===== config.mk =====
export PLATFORM = asap7
export DESIGN_NAME = div_ctrl_flat
export DESIGN_NICKNAME = d
export VERILOG_FILES = /design/src/rtl/div_ctrl_if.sv /design/src/rtl/div_ctrl.sv /design/src/flat_wrapper.sv
export SDC_FILE = /design/constraint.sdc
export NUM_CORES = 1
export LEC_CHECK = 0
export BUFFER_PORTS_ARGS = -buffer_cell BUFx2_ASAP7_75t_R
export CORE_MARGIN = 1
export CORE_UTILIZATION = 55
export CORNER = BC
export DETAILED_ROUTE_END_ITERATION = 8
export HOLD_SLACK_MARGIN = 12.0
export PLACE_DENSITY = 0.82
export SYNTH_ARGS = -nofsm -noshare
export SYNTH_HDL_FRONTEND = slang
export SYNTH_SLANG_ARGS = --single-unit
export TNS_END_PERCENT = 1

===== constraint.sdc =====
# times in ps, capacitances in fF
create_clock -name clk_core -period 355 [get_ports clk_core]
set_input_delay 17.75 -clock clk_core [delete_from_list [all_inputs] [get_ports clk_core]]
set_output_delay 17.75 -clock clk_core [all_outputs]
set_load 0.5 [all_outputs]

===== src/rtl/div_ctrl_if.sv =====
// Handshake and operand bundle between the execute stage (master) and the divider (slave).
interface div_ctrl_if;
  logic        go;
  logic        kill;
  logic        is_rem;
  logic        is_unsigned;
  logic [31:0] dividend;
  logic [31:0] divisor;
  logic        ack;
  logic        busy;
  logic        done;
  logic [31:0] result;

  modport master (
    output go, kill, is_rem, is_unsigned, dividend, divisor, ack,
    input  busy, done, result
  );

  modport slave (
    input  go, kill, is_rem, is_unsigned, dividend, divisor, ack,
    output busy, done, result
  );
endinterface


===== src/rtl/div_ctrl.sv =====
// DIV/DIVU/REM/REMU sequencer: RISC-V corner cases, restoring division on magnitudes,
// sign fixup, and a result held until the execute stage acknowledges it.
//   state   | meaning
//   S_IDLE  | waiting for go; operands sampled here
//   S_PREP  | divide-by-zero / signed-overflow shortcut, else start iterating
//   S_ITER  | BITS_PER_CYCLE restoring steps per cycle
//   S_FIXUP | apply result signs, select quotient or remainder
//   S_DONE  | result valid, wait for ack
module div_ctrl #(
  parameter int BITS_PER_CYCLE = 1
) (
  input  logic      clk_core,
  input  logic      reset_n,
  div_ctrl_if.slave bus
);
  localparam int         NITER    = 32 / BITS_PER_CYCLE;
  localparam logic [4:0] LAST_CNT = 5'(NITER - 1);

  typedef enum logic [2:0] {S_IDLE, S_PREP, S_ITER, S_FIXUP, S_DONE} state_e;

  state_e      state_q, state_d;
  logic [4:0]  cnt_q, cnt_d;
  logic [31:0] rem_q, rem_d;
  logic [31:0] quo_q, quo_d;
  logic [31:0] dsr_mag_q, dsr_mag_d;
  logic [31:0] dvd_q, dvd_d;
  logic [31:0] dsr_q, dsr_d;
  logic [31:0] result_q, result_d;
  logic        sign_q_q, sign_q_d;
  logic        sign_r_q, sign_r_d;
  logic        is_rem_q, is_rem_d;
  logic        uns_q, uns_d;

  logic [31:0] step_rem, step_quo;
  logic [32:0] trial;
  logic [31:0] quo_fix, rem_fix;

  // The shifted partial remainder can reach 33 bits, so the trial compare is 33 wide.
  always_comb begin
    step_rem = rem_q;
    step_quo = quo_q;
    trial    = '0;
    for (int i = 0; i < BITS_PER_CYCLE; i++) begin
      trial    = {step_rem, step_quo[31]};
      step_quo = {step_quo[30:0], 1'b0};
      if (trial >= {1'b0, dsr_mag_q}) begin
        trial       = trial - {1'b0, dsr_mag_q};
        step_quo[0] = 1'b1;
      end
      step_rem = trial[31:0];
    end
  end

  assign quo_fix = sign_q_q ? (~quo_q + 32'd1) : quo_q;
  assign rem_fix = sign_r_q ? (~rem_q + 32'd1) : rem_q;

  always_comb begin
    state_d   = state_q;
    cnt_d     = cnt_q;
    rem_d     = rem_q;
    quo_d     = quo_q;
    dsr_mag_d = dsr_mag_q;
    dvd_d     = dvd_q;
    dsr_d     = dsr_q;
    result_d  = result_q;
    sign_q_d  = sign_q_q;
    sign_r_d  = sign_r_q;
    is_rem_d  = is_rem_q;
    uns_d     = uns_q;
    if (bus.kill) begin
      state_d = S_IDLE;
    end else begin
      case (state_q)
        S_IDLE: if (bus.go) begin
          dvd_d     = bus.dividend;
          dsr_d     = bus.divisor;
          is_rem_d  = bus.is_rem;
          uns_d     = bus.is_unsigned;
          sign_q_d  = ~bus.is_unsigned & (bus.dividend[31] ^ bus.divisor[31]);
          sign_r_d  = ~bus.is_unsigned & bus.dividend[31];
          quo_d     = (~bus.is_unsigned & bus.dividend[31]) ? (~bus.dividend + 32'd1) : bus.dividend;
          dsr_mag_d = (~bus.is_unsigned & bus.divisor[31]) ? (~bus.divisor + 32'd1) : bus.divisor;
          state_d   = S_PREP;
        end
        S_PREP: begin
          if (dsr_q == 32'd0) begin
            result_d = is_rem_q ? dvd_q : 32'hFFFF_FFFF;
            state_d  = S_DONE;
          end else if (!uns_q && dvd_q == 32'h8000_0000 && dsr_q == 32'hFFFF_FFFF) begin
            result_d = is_rem_q ? 32'd0 : 32'h8000_0000;
            state_d  = S_DONE;
          end else begin
            rem_d   = '0;
            cnt_d   = '0;
            state_d = S_ITER;
          end
        end
        S_ITER: begin
          rem_d = step_rem;
          quo_d = step_quo;
          if (cnt_q == LAST_CNT) begin
            cnt_d   = '0;
            state_d = S_FIXUP;
          end else begin
            cnt_d = cnt_q + 5'd1;
          end
        end
        S_FIXUP: begin
          result_d = is_rem_q ? rem_fix : quo_fix;
          state_d  = S_DONE;
        end
        S_DONE: if (bus.ack) state_d = S_IDLE;
        default: state_d = S_IDLE;
      endcase
    end
  end

  always_ff @(posedge clk_core) begin
    if (!reset_n) begin
      state_q   <= S_IDLE;
      cnt_q     <= '0;
      rem_q     <= '0;
      quo_q     <= '0;
      dsr_mag_q <= '0;
      dvd_q     <= '0;
      dsr_q     <= '0;
      result_q  <= '0;
      sign_q_q  <= 1'b0;
      sign_r_q  <= 1'b0;
      is_rem_q  <= 1'b0;
      uns_q     <= 1'b0;
    end else begin
      state_q   <= state_d;
      cnt_q     <= cnt_d;
      rem_q     <= rem_d;
      quo_q     <= quo_d;
      dsr_mag_q <= dsr_mag_d;
      dvd_q     <= dvd_d;
      dsr_q     <= dsr_d;
      result_q  <= result_d;
      sign_q_q  <= sign_q_d;
      sign_r_q  <= sign_r_d;
      is_rem_q  <= is_rem_d;
      uns_q     <= uns_d;
    end
  end

  assign bus.busy   = (state_q != S_IDLE);
  assign bus.done   = (state_q == S_DONE);
  assign bus.result = result_q;

`ifndef SYNTHESIS
  // Execute must hold go until done & ack; dropping it early is a protocol error.
  go_held_a: assert property (@(posedge clk_core) disable iff (!reset_n)
    ((state_q inside {S_PREP, S_ITER, S_FIXUP}) && !bus.kill) |-> bus.go)
    else $error("div_ctrl: go dropped mid-operation");
`endif
endmodule


===== src/flat_wrapper.sv =====
// flat-port wrapper written by rule: the top's interface ports become plain ports
module div_ctrl_flat 
#(
  parameter int BITS_PER_CYCLE = 1
)
  (clk_core, reset_n, bus_go, bus_kill, bus_is_rem, bus_is_unsigned, bus_dividend, bus_divisor, bus_ack, bus_busy, bus_done, bus_result);
  div_ctrl_if bus_i ();
  input  logic clk_core;
  input  logic reset_n;
  input wire logic [$bits(bus_i.go)-1:0] bus_go;
  input wire logic [$bits(bus_i.kill)-1:0] bus_kill;
  input wire logic [$bits(bus_i.is_rem)-1:0] bus_is_rem;
  input wire logic [$bits(bus_i.is_unsigned)-1:0] bus_is_unsigned;
  input wire logic [$bits(bus_i.dividend)-1:0] bus_dividend;
  input wire logic [$bits(bus_i.divisor)-1:0] bus_divisor;
  input wire logic [$bits(bus_i.ack)-1:0] bus_ack;
  output wire logic [$bits(bus_i.busy)-1:0] bus_busy;
  output wire logic [$bits(bus_i.done)-1:0] bus_done;
  output wire logic [$bits(bus_i.result)-1:0] bus_result;
  assign bus_i.go = bus_go;
  assign bus_i.kill = bus_kill;
  assign bus_i.is_rem = bus_is_rem;
  assign bus_i.is_unsigned = bus_is_unsigned;
  assign bus_i.dividend = bus_dividend;
  assign bus_i.divisor = bus_divisor;
  assign bus_i.ack = bus_ack;
  assign bus_busy = bus_i.busy;
  assign bus_done = bus_i.done;
  assign bus_result = bus_i.result;
  div_ctrl #(.BITS_PER_CYCLE(BITS_PER_CYCLE)) u_core (.clk_core(clk_core), .reset_n(reset_n), .bus(bus_i));
endmodule

==> flow_metrics.py, run 1 <==
metrics = {
    "sta": {
        "min_period_ps": 326,
        "hold_violations": 0,
        "skew_ps": 6.01,
        "fmax_mhz": 3060,
        "slew_headroom_pct": 43.3,
        "slew_viol_final": 0,
        "tns_ps": 0,
        "rsz0062_at_grt": "no",
        "setup_viol": 0,
        "fin_ws_ps": 28.6,
        "tightest_slew_ps": 181,
        "fin_crit_sh_pct": 91.9,
    },
    "die": {
        "die_w_um": 21.6,
        "io_pins": 105,
        "rows": 72,
        "die-area_sq_um": 468,
        "start_util_pct": 55.7,
        "core-area_sq_um": 381,
        "die_h_um": 21.6,
    },
    "critical_path": {
        "crit_path_max_incr_delay_ps": 60,
        "critPathArrivalTime_ps": 390,
        "endpoint_kind": "flop",
        "cp_cell_sequence": "XNOR2x2, AND4x1, AND2x2, AND3x1, OA211x2, OA21x2, AO21x2, BUFx3, AO21x1, AO32x1",
        "cp-start-kind": "flop",
        "path_class": "reg2reg",
        "crit_slowest_cell": "DFFHQNx1",
        "cp_max_fo": 18,
        "crit_required_ps": 418,
        "critPathTopFamily": "compound AO/OA/AOI/OAI gates",
        "path_buf_inv": 1,
    },
    "routing": {
        "viasPerCell": 8.22,
        "drtAntennaViolNets": 0,
        "num_vias": 18496,
        "drc": 0,
        "first_pass_iters": 6,
        "drt-initial-drc-count": 571,
        "routedWlPerCell_um": 2.61,
        "wl_mm": 5.88,
    },
    "cts": {
        "cts_root_buf": "BUFx4",
        "postCtsSetupBuffers": 0,
        "cts_buffer_depth": 3,
        "cts_tree": "built",
        "clk_pin_slew_worst_paths_ps": 12,
        "cts_buffers": 25,
        "clk_latency_ps": 75,
        "clock-sinks": 203,
        "cts_max_level": 1,
    },
    "finish": {
        "antenna_cells": 0,
        "syn_to_final_growth_pct": 17.5,
        "n_fill_cell": 1775,
        "drive_above_1_share_pct": 52.9,
        "finalInstanceArea_sq_um": 249,
        "utilization_pct": 65.4,
        "nNetsFinal": 2159,
    },
    "power": {
        "p_clk_share_pct": 31.6,
        "seqPwrFrac_pct": 40.6,
        "p_leak_nw": 185,
        "sw_frac_of_total_pct": 28.7,
        "power-per-cell-area_mw_per_mm2": 9720,
        "p_int_w": 0.00173,
        "p_comb_share_pct": 27.8,
        "p_switching_w": 0.000696,
        "ir_drop_v": 0.00365,
    },
    "global_routing": {
        "track_usage_pct": 14.9,
        "grt_max_degree": 99,
        "overflow": 0,
        "grt_pass1_wl_mm": 8.81,
        "grt_pass1_vias": 16477,
    },
    "yosys": {
        "synth_ff_type": "DFFHQNx1",
        "synthTopCellsByCount": "DFFHQNx1 (203), OA211x2 (160), AO21x1 (155)",
        "synth.area.top_cells": "DFFHQNx1 (28%), XNOR2x2 (8.8%), OA211x2 (8.8%), AO21x1 (6.4%), OA21x2 (5.5%)",
        "synth_top_area_share_pct": 27.9,
        "syn_avg_cell_area_sq_um": 0.124,
        "yosys.area.top_type": "DFFHQNx1",
        "yosys_warnings": 1,
        "yosysSeqAreaShare_pct": 27.9,
        "yosys_register_bits": 203,
        "synth_area_sq_um": 212,
        "synthCells": 1713,
        "syn_nets": 1785,
        "synth.distinct_cells": 39,
        "async_flop_share_pct": 0,
        "synthMostInstantiatedCell": "DFFHQNx1",
    },
    "placed_design": {
        "io_buffer_count": 104,
        "dp_hpwl_mm": 4.04,
        "globalplace.congestion": 0.646,
        "dpl-instance-area_sq_um": 221,
        "preCtsSetupSlack_ps": 12.0,
    },
    "job": {
        "drv_cap": 0,
    },
    "run_status": {
        "outcome": "complete, no violations",
    },
    "min_path": {
        "hold_class": "in2reg",
    },
}
[sequential cells by signal, indices dropped and copies added (netlist names), 3 cells and up]
| name | count |
|---|---|
| u_core.dsr_mag_q | 31 |
| u_core.bus.result | 32 |
| u_core.quo_q | 32 |
| u_core.cnt_q | 5 |
| u_core.dsr_q | 32 |
| u_core.rem_q | 32 |
| u_core.state_q | 3 |
| u_core.dvd_q | 32 |
[cells by family after synthesis]
kind of cell	share of synthesized area (%)
simple gates	24.0
fa+ha+maj	1.09
flops	27.9
buf+inv	6.63
compound gates	27.8
xor+xnor	12.6
[routing by layer]
metal | vias to the layer above | routed length [um] | GRT usage, % | share of wire, %
M7 | - | 0 | 0 | 0
M6 | 0 | 3 | 0 | 0.051
M5 | 4 | 215 | 3.86 | 3.7
M4 | 188 | 946 | 4.59 | 16
M3 | 1729 | 2770 | 29.6 | 47
M2 | 9729 | 1940 | 34.5 | 33
M1 | 6846 | - | - | -
[area by class of cell]
type	count	area, sq um	share of cell area [%]
inverter	118	5.16	2.07
timing repair buffer	469	35.4	14.2
sequential	203	59.2	23.8
clock inverter	3	0.219	0.0878
tap	144	4.20	1.68
multi-input combinational	1270	139	55.7
clock buffer	43	6.18	2.48
[power groups by stage]
stage / Combinational, W / Clock, W / Sequential [W]
4_1_cts: 0.000658 / 0.000761 / 0.000981
5_1_grt: 0.000693 / 0.000790 / 0.000985
2_1_floorplan: 0.000498 / 0 / 0.000993
3_3_place_gp: 0.000574 / 0 / 0.00101
6_report: 0.000674 / 0.000764 / 0.000984
3_5_place_dp: 0.000579 / 0 / 0.00101
[through the flow]
stage          total power, W  hold slack, ps  instances
5_1_grt               0.00247            12.1       2250
4_1_cts               0.00240            12.7       2248
2_1_floorplan         0.00149            21.6       1713
6_report              0.00242            14.9       2250
3_5_place_dp          0.00159            40.4       1908
3_3_place_gp          0.00158            40.3       1908
[placed cells by master (no fill, tap or decap), types with 22 or more instances in the layout]
master and instances:
BUFx2 407, DFFHQNx1 203, OA211x2 160, AO21x1 154, INVx1 118, XNOR2x2 117
NAND2x1 114, OA21x2 114, AND2x2 83, BUFx3 66, AND3x1 64, NOR2x1 61
OR3x1 57, OR2x2 48, XOR2x2 47, AO32x1 37, AND4x1 31, OAI21x1 27
OR4x1 23, NAND3x1 23, BUFx8 22
[worst paths after layout]
kind | startpoint | depth (start not counted) | end | slack, ps
max reg2reg | u_core.rem_q[14] | 10 | u_core.rem_q[2] | 29
min reg2reg | u_core.bus.result[16] | 2 | u_core.bus.result[16] | 49
max | u_core.rem_q[14] | 10 | u_core.rem_q[2] | 29
min | bus_dividend[17] | 5 | u_core.quo_q[17] | 15
[what timing repair did]
item,in CTS,in global routing
hold buffers,294,2
endpoints found under the hold margin,146,2
gates resized for setup,0,0
[worst register-to-register path, delay by kind of cell (launching register included)]
kind / cells / stage delay (ps)
compound gates: 5 / 123
simple gates: 3 / 62
flops: 1 / 60
buf+inv: 1 / 38
xor+xnor: 1 / 33
Note: power is estimated with default switching activity, not from simulation.
==> run 2, diff against run 1 <==
--- a/config.mk
+++ b/config.mk
@@ -5,13 +5,13 @@
 export SDC_FILE = /design/constraint.sdc
 export NUM_CORES = 1
 export LEC_CHECK = 0
-export BUFFER_PORTS_ARGS = -buffer_cell BUFx2_ASAP7_75t_R
 export CORE_MARGIN = 1
 export CORE_UTILIZATION = 55
 export CORNER = BC
 export DETAILED_ROUTE_END_ITERATION = 8
+export DONT_BUFFER_PORTS = 1
 export HOLD_SLACK_MARGIN = 12.0
-export PLACE_DENSITY = 0.82
+export PLACE_DENSITY = 0.8
 export SYNTH_ARGS = -nofsm -noshare
 export SYNTH_HDL_FRONTEND = slang
 export SYNTH_SLANG_ARGS = --single-unit
==> run 2 against run 1 <==
Worst hold slack better by 1.9 ps; register-to-register slack better by 2 ps; cell area is essentially flat; utilization about the same; largest power group unchanged.
==> flow_metrics.py, run 2 (synthesis results as in run 1) <==
metrics = {
    "routing": {
        "dr_wl_m3_mm": 2.94,
        "wl_m2_mm": 2.03,
        "drc": 0,
        "wl_m4_um": 878,
        "first_pass_iters": 5,
        "viasPerCell": 8.33,
        "drtAntennaViolNets": 0,
        "routedWlPerCell_um": 2.70,
        "wl_mm": 6.07,
        "drt-initial-drc-count": 676,
        "num_vias": 18756,
    },
    "finish": {
        "drive_above_1_share_pct": 53.0,
        "finalInstanceArea_sq_um": 249,
        "final_common_cell": "BUFx2",
        "final_cell_mix": "BUFx2 (423), DFFHQNx1 (203), OA211x2 (160)",
        "n_fill_cell": 1696,
        "antenna_cells": 0,
        "syn_to_final_growth_pct": 17.6,
        "utilization_pct": 65.4,
        "nNetsFinal": 2165,
    },
    "power": {
        "totalPowerFinal_w": 0.00242,
        "ir_drop_v": 0.00377,
        "p_leak_nw": 185,
        "power-per-cell-area_mw_per_mm2": 9700,
    },
    "job": {
        "drv_cap": 0,
    },
    "cts": {
        "cts_buffer_depth": 3,
        "holdBufCountCts": 368,
        "cts_buffers": 24,
        "clk_latency_ps": 74,
        "clk_pin_slew_worst_paths_ps": 12,
        "clock-sinks": 203,
        "postCtsSetupBuffers": 0,
        "cts_max_level": 1,
        "cts_root_buf": "BUFx4",
        "cts_tree": "built",
    },
    "die": {
        "core-area_sq_um": 381,
        "die_h_um": 21.6,
        "start_util_pct": 55.7,
        "io_pins": 105,
        "die-area_sq_um": 468,
        "rows": 72,
        "die_w_um": 21.6,
    },
    "sta": {
        "min_period_ps": 329,
        "fin_crit_sh_pct": 92.8,
        "hold_violations": 0,
        "setup_viol": 0,
        "tightest_slew_ps": 316,
        "rsz0062_at_grt": "no",
        "tns_ps": 0,
        "skew_ps": 5.65,
        "fmax_mhz": 3040,
        "slew_headroom_pct": 1.34,
        "slew_viol_final": 0,
    },
    "global_routing": {
        "grt_pass1_vias": 16120,
        "grt_max_degree": 158,
        "track_usage_pct": 15.0,
        "grt_pass1_wl_mm": 8.87,
        "overflow": 0,
    },
    "placed_design": {
        "dpl-instance-area_sq_um": 213,
        "dp_hpwl_mm": 4.03,
        "io_buffer_count": 0,
        "globalplace.congestion": 0.639,
    },
    "run_status": {
        "outcome": "complete, no violations",
    },
    "critical_path": {
        "crit_required_ps": 419,
        "path_class": "in2reg",
        "ff2ff_setup_slack_ps": 31,
        "cp-start-kind": "input pin",
        "critPathArrivalTime_ps": 393,
        "endpoint_kind": "flop",
        "cp_max_fo": 6,
    },
    "min_path": {
        "hold_class": "in2reg",
    },
}
-- run 2: cell types whose count changed in the layout (fill, tap and decap cells not counted) --
cell | before | now
BUFx12 | 2 | 3
BUFx2 | 407 | 423
BUFx3 | 66 | 56
BUFx4f | 9 | 3
BUFx6f | 3 | 5
BUFx8 | 22 | 23
INVx3 | 3 | 1
-- run 2: critical path: stages --
cell and delay (ps):
BUFx2 11, BUFx2 13, BUFx2 15, OR5x1 44, OR5x1 45, OR5x1 42, OR2x6 24, OR3x2 32
OR3x2 32, OR4x2 35, NAND2x1 14, XNOR2x1 18, BUFx2 14, OA211x2 17, BUFx2 14
-- run 2: path summary, 6_finish.rpt --
path | from | to | cells past startpoint
worst max-delay path | bus_divisor[3] | u_core.dsr_mag_q[30] | 15
worst min register to register | u_core.bus.result[16] | u_core.bus.result[16] | 2
worst min-delay path | bus_kill | u_core.bus.result[15] | 5
worst max register to register | u_core.quo_q[4] | u_core.bus.result[28] | 10
-- run 2: report_power, final --
group | switching (W) | total [W] | leakage, nW | internal [W]
logic | 0.000307 | 0.000700 | 147 | 0.000392
clock network | 0.000325 | 0.000735 | 4.96 | 0.000410
registers | 0.0000595 | 0.000985 | 33.2 | 0.000925
total | 0.000692 | 0.00242 | 185 | 0.00173
-- run 2: metal layers --
layer  vias to the layer above  global-route usage (%)  share of wire (%)
M1                        6857                       -                  -
M2                        9926                    35.1                 33
M3                        1774                    31.0                 48
M4                         197                    3.93                 14
M5                           2                    2.65                3.6
M6                           0                       0              0.049
M7                           -                       0                  0
-- run 2: area by class of cell --
type / instances / area (sq um) / share of cell area, %
flip-flops and latches: 203 / 59.2 / 23.7
clock inverters: 1 / 0.0729 / 0.0292
repair buffers: 476 / 36.0 / 14.4
clock buffers: 40 / 5.86 / 2.35
inverters: 118 / 5.16 / 2.07
multi-input cells: 1270 / 139 / 55.7
well taps: 144 / 4.20 / 1.68
-- run 2: metrics by stage --
stage	cells	setup slack, ps	hold slack (ps)
floorplan	1713	27.4	21.6
global placement	1796	22.4	22.6
detailed placement	1796	18.9	22.7
CTS	2205	31.6	-20.6
global route	2252	21.8	13.7
finish	2252	25.5	16.9
==> run 3, diff against run 2 <==
==> constraint.sdc (replaced) <==
# times in ps, capacitances in fF
create_clock -name clk_core -period 325 [get_ports clk_core]
set_input_delay 16.25 -clock clk_core [delete_from_list [all_inputs] [get_ports clk_core]]
set_output_delay 16.25 -clock clk_core [all_outputs]
set_load 0.5 [all_outputs]
==> run 3 against run 2 <==
Register-to-register slack got worse by 22 ps; highest routed layer unchanged; clock skew is 0.76 ps higher; wire length is 2.3% higher; largest power group unchanged; flip-flop and latch count stayed put.
==> flow_metrics.py, run 3 (synthesis results as in run 1) <==
metrics = {
    "critical_path": {
        "path_class": "in2reg",
        "crit_required_ps": 390,
        "critPathArrivalTime_ps": 390,
        "r2r_cells": 10,
        "endpoint_kind": "flop",
        "cp-start-kind": "input pin",
        "cp_max_fo": 8,
    },
    "cts": {
        "cts_root_buf": "BUFx4",
        "postCtsSetupBuffers": 0,
        "clk_latency_ps": 75,
        "cts_buffers": 24,
        "clk_pin_slew_worst_paths_ps": 14,
        "cts_max_level": 1,
        "holdBufCountCts": 377,
        "cts_tree": "built",
        "clock-sinks": 203,
        "cts_buffer_depth": 3,
    },
    "placed_design": {
        "preCtsSetupSlack_ps": 5.96,
        "io_buffer_count": 0,
        "dp_hpwl_mm": 4.05,
        "globalplace.congestion": 0.640,
    },
    "sta": {
        "fin_ws_ps": 0.434,
        "slew_headroom_pct": 36.5,
        "tightest_slew_ps": 203,
        "setup_viol": 0,
        "skew_ps": 6.42,
        "slew_viol_final": 0,
        "fmax_mhz": 3080,
        "fin_crit_sh_pct": 99.9,
        "min_period_ps": 325,
        "hold_violations": 0,
        "rsz0062_at_grt": "no",
        "tns_ps": 0,
    },
    "run_status": {
        "outcome": "complete, no violations",
    },
    "min_path": {
        "min_path_cells": 6,
        "hold_class": "in2reg",
    },
    "routing": {
        "drtAntennaViolNets": 0,
        "first_pass_iters": 6,
        "viasPerCell": 8.24,
        "num_vias": 19081,
        "drt-initial-drc-count": 539,
        "wl_mm": 6.21,
        "drc": 0,
        "routedWlPerCell_um": 2.68,
    },
    "die": {
        "io_pins": 105,
        "die-area_sq_um": 468,
        "core-area_sq_um": 381,
        "die_h_um": 21.6,
        "rows": 72,
        "die_w_um": 21.6,
        "start_util_pct": 55.7,
    },
    "global_routing": {
        "grt_max_degree": 145,
        "grt_pass1_wl_mm": 9.05,
        "grt_pass1_vias": 16475,
        "overflow": 0,
        "track_usage_pct": 15.3,
    },
    "power": {
        "ir_drop_v": 0.00423,
        "p_leak_nw": 192,
        "power-per-cell-area_mw_per_mm2": 10500,
    },
    "finish": {
        "final_cell_mix": "BUFx2 (435), DFFHQNx1 (203), OA211x2 (160)",
        "n_fill_cell": 1623,
        "drive_above_1_share_pct": 54.4,
        "nNetsFinal": 2229,
        "final_common_cell": "BUFx2",
        "antenna_cells": 0,
        "syn_to_final_growth_pct": 20.4,
    },
    "job": {
        "drv_cap": 0,
    },
}
-- run 3: cell types whose count changed in the layout (fill, tap and decap cells not counted) --
| cell | change |
|---|---|
| AND5x2 | +1 |
| BUFx4f | +4 |
| BUFx2 | +12 |
| BUFx3 | +42 |
| BUFx6f | +4 |
| INVx3 | +2 |
| AND5x1 | -1 |
-- run 3: critical path: stages --
cell	delay [ps]
BUFx2	11
BUFx2	13
BUFx2	16
OR4x1	36
OR5x1	41
OR2x2	24
OR5x1	54
OR4x1	41
OR3x1	26
OA21x2	19
XNOR2x2	19
BUFx2	14
OA21x2	17
BUFx2	15
NOR2x1	7
BUFx2	15
-- run 3: metal layers --
metal	wire length [um]	part of all wire, %	track usage [%]
M2	1940	31	34.9
M3	3040	49	31.4
M4	1020	16	4.70
M5	209	3.4	3.22
M6	1	0.016	0
M7	0	0	0
-- run 3: where the power goes --
group	internal [W]	total [W]	leakage (nW)	switching, W
clock	0.000457	0.000826	5.15	0.000369
sequential	0.00101	0.00107	33.2	0.0000567
combinational	0.000446	0.000798	154	0.000352
-- run 3: layout make-up --
cell class / count / area [sq um] / area share, %
Multi-Input combinational cell: 1270 / 139 / 54.5
Tap cell: 144 / 4.20 / 1.64
Inverter: 118 / 5.16 / 2.02
Timing Repair Buffer: 540 / 41.6 / 16.3
Clock inverter: 3 / 0.219 / 0.0857
Sequential cell: 203 / 59.2 / 23.2
Clock buffer: 38 / 5.89 / 2.31
-- run 3: worst paths after layout --
path                         startpoint                     to  slack (ps)
setup / recovery        bus_dividend[2]       u_core.quo_q[22]         0.4
hold / removal          bus_divisor[29]       u_core.dsr_q[29]          15
setup reg to reg        u_core.quo_q[3]  u_core.bus.result[28]           9
hold reg to reg   u_core.bus.result[16]  u_core.bus.result[16]          50
-- run 3: stage by stage --
stage,total power [W],std cells,hold WS (ps),util (%),instance area (sq um)
after floorplan,0.00163,1713,20.1,-,212
after global placement,0.00169,1842,22.0,57.1,218
after detailed placement,0.00170,1842,22.1,57.1,218
after CTS,0.00264,2260,-24.0,65.9,251
after global routing,0.00273,2316,12.9,67.0,255
final,0.00269,2316,15.2,67.0,255
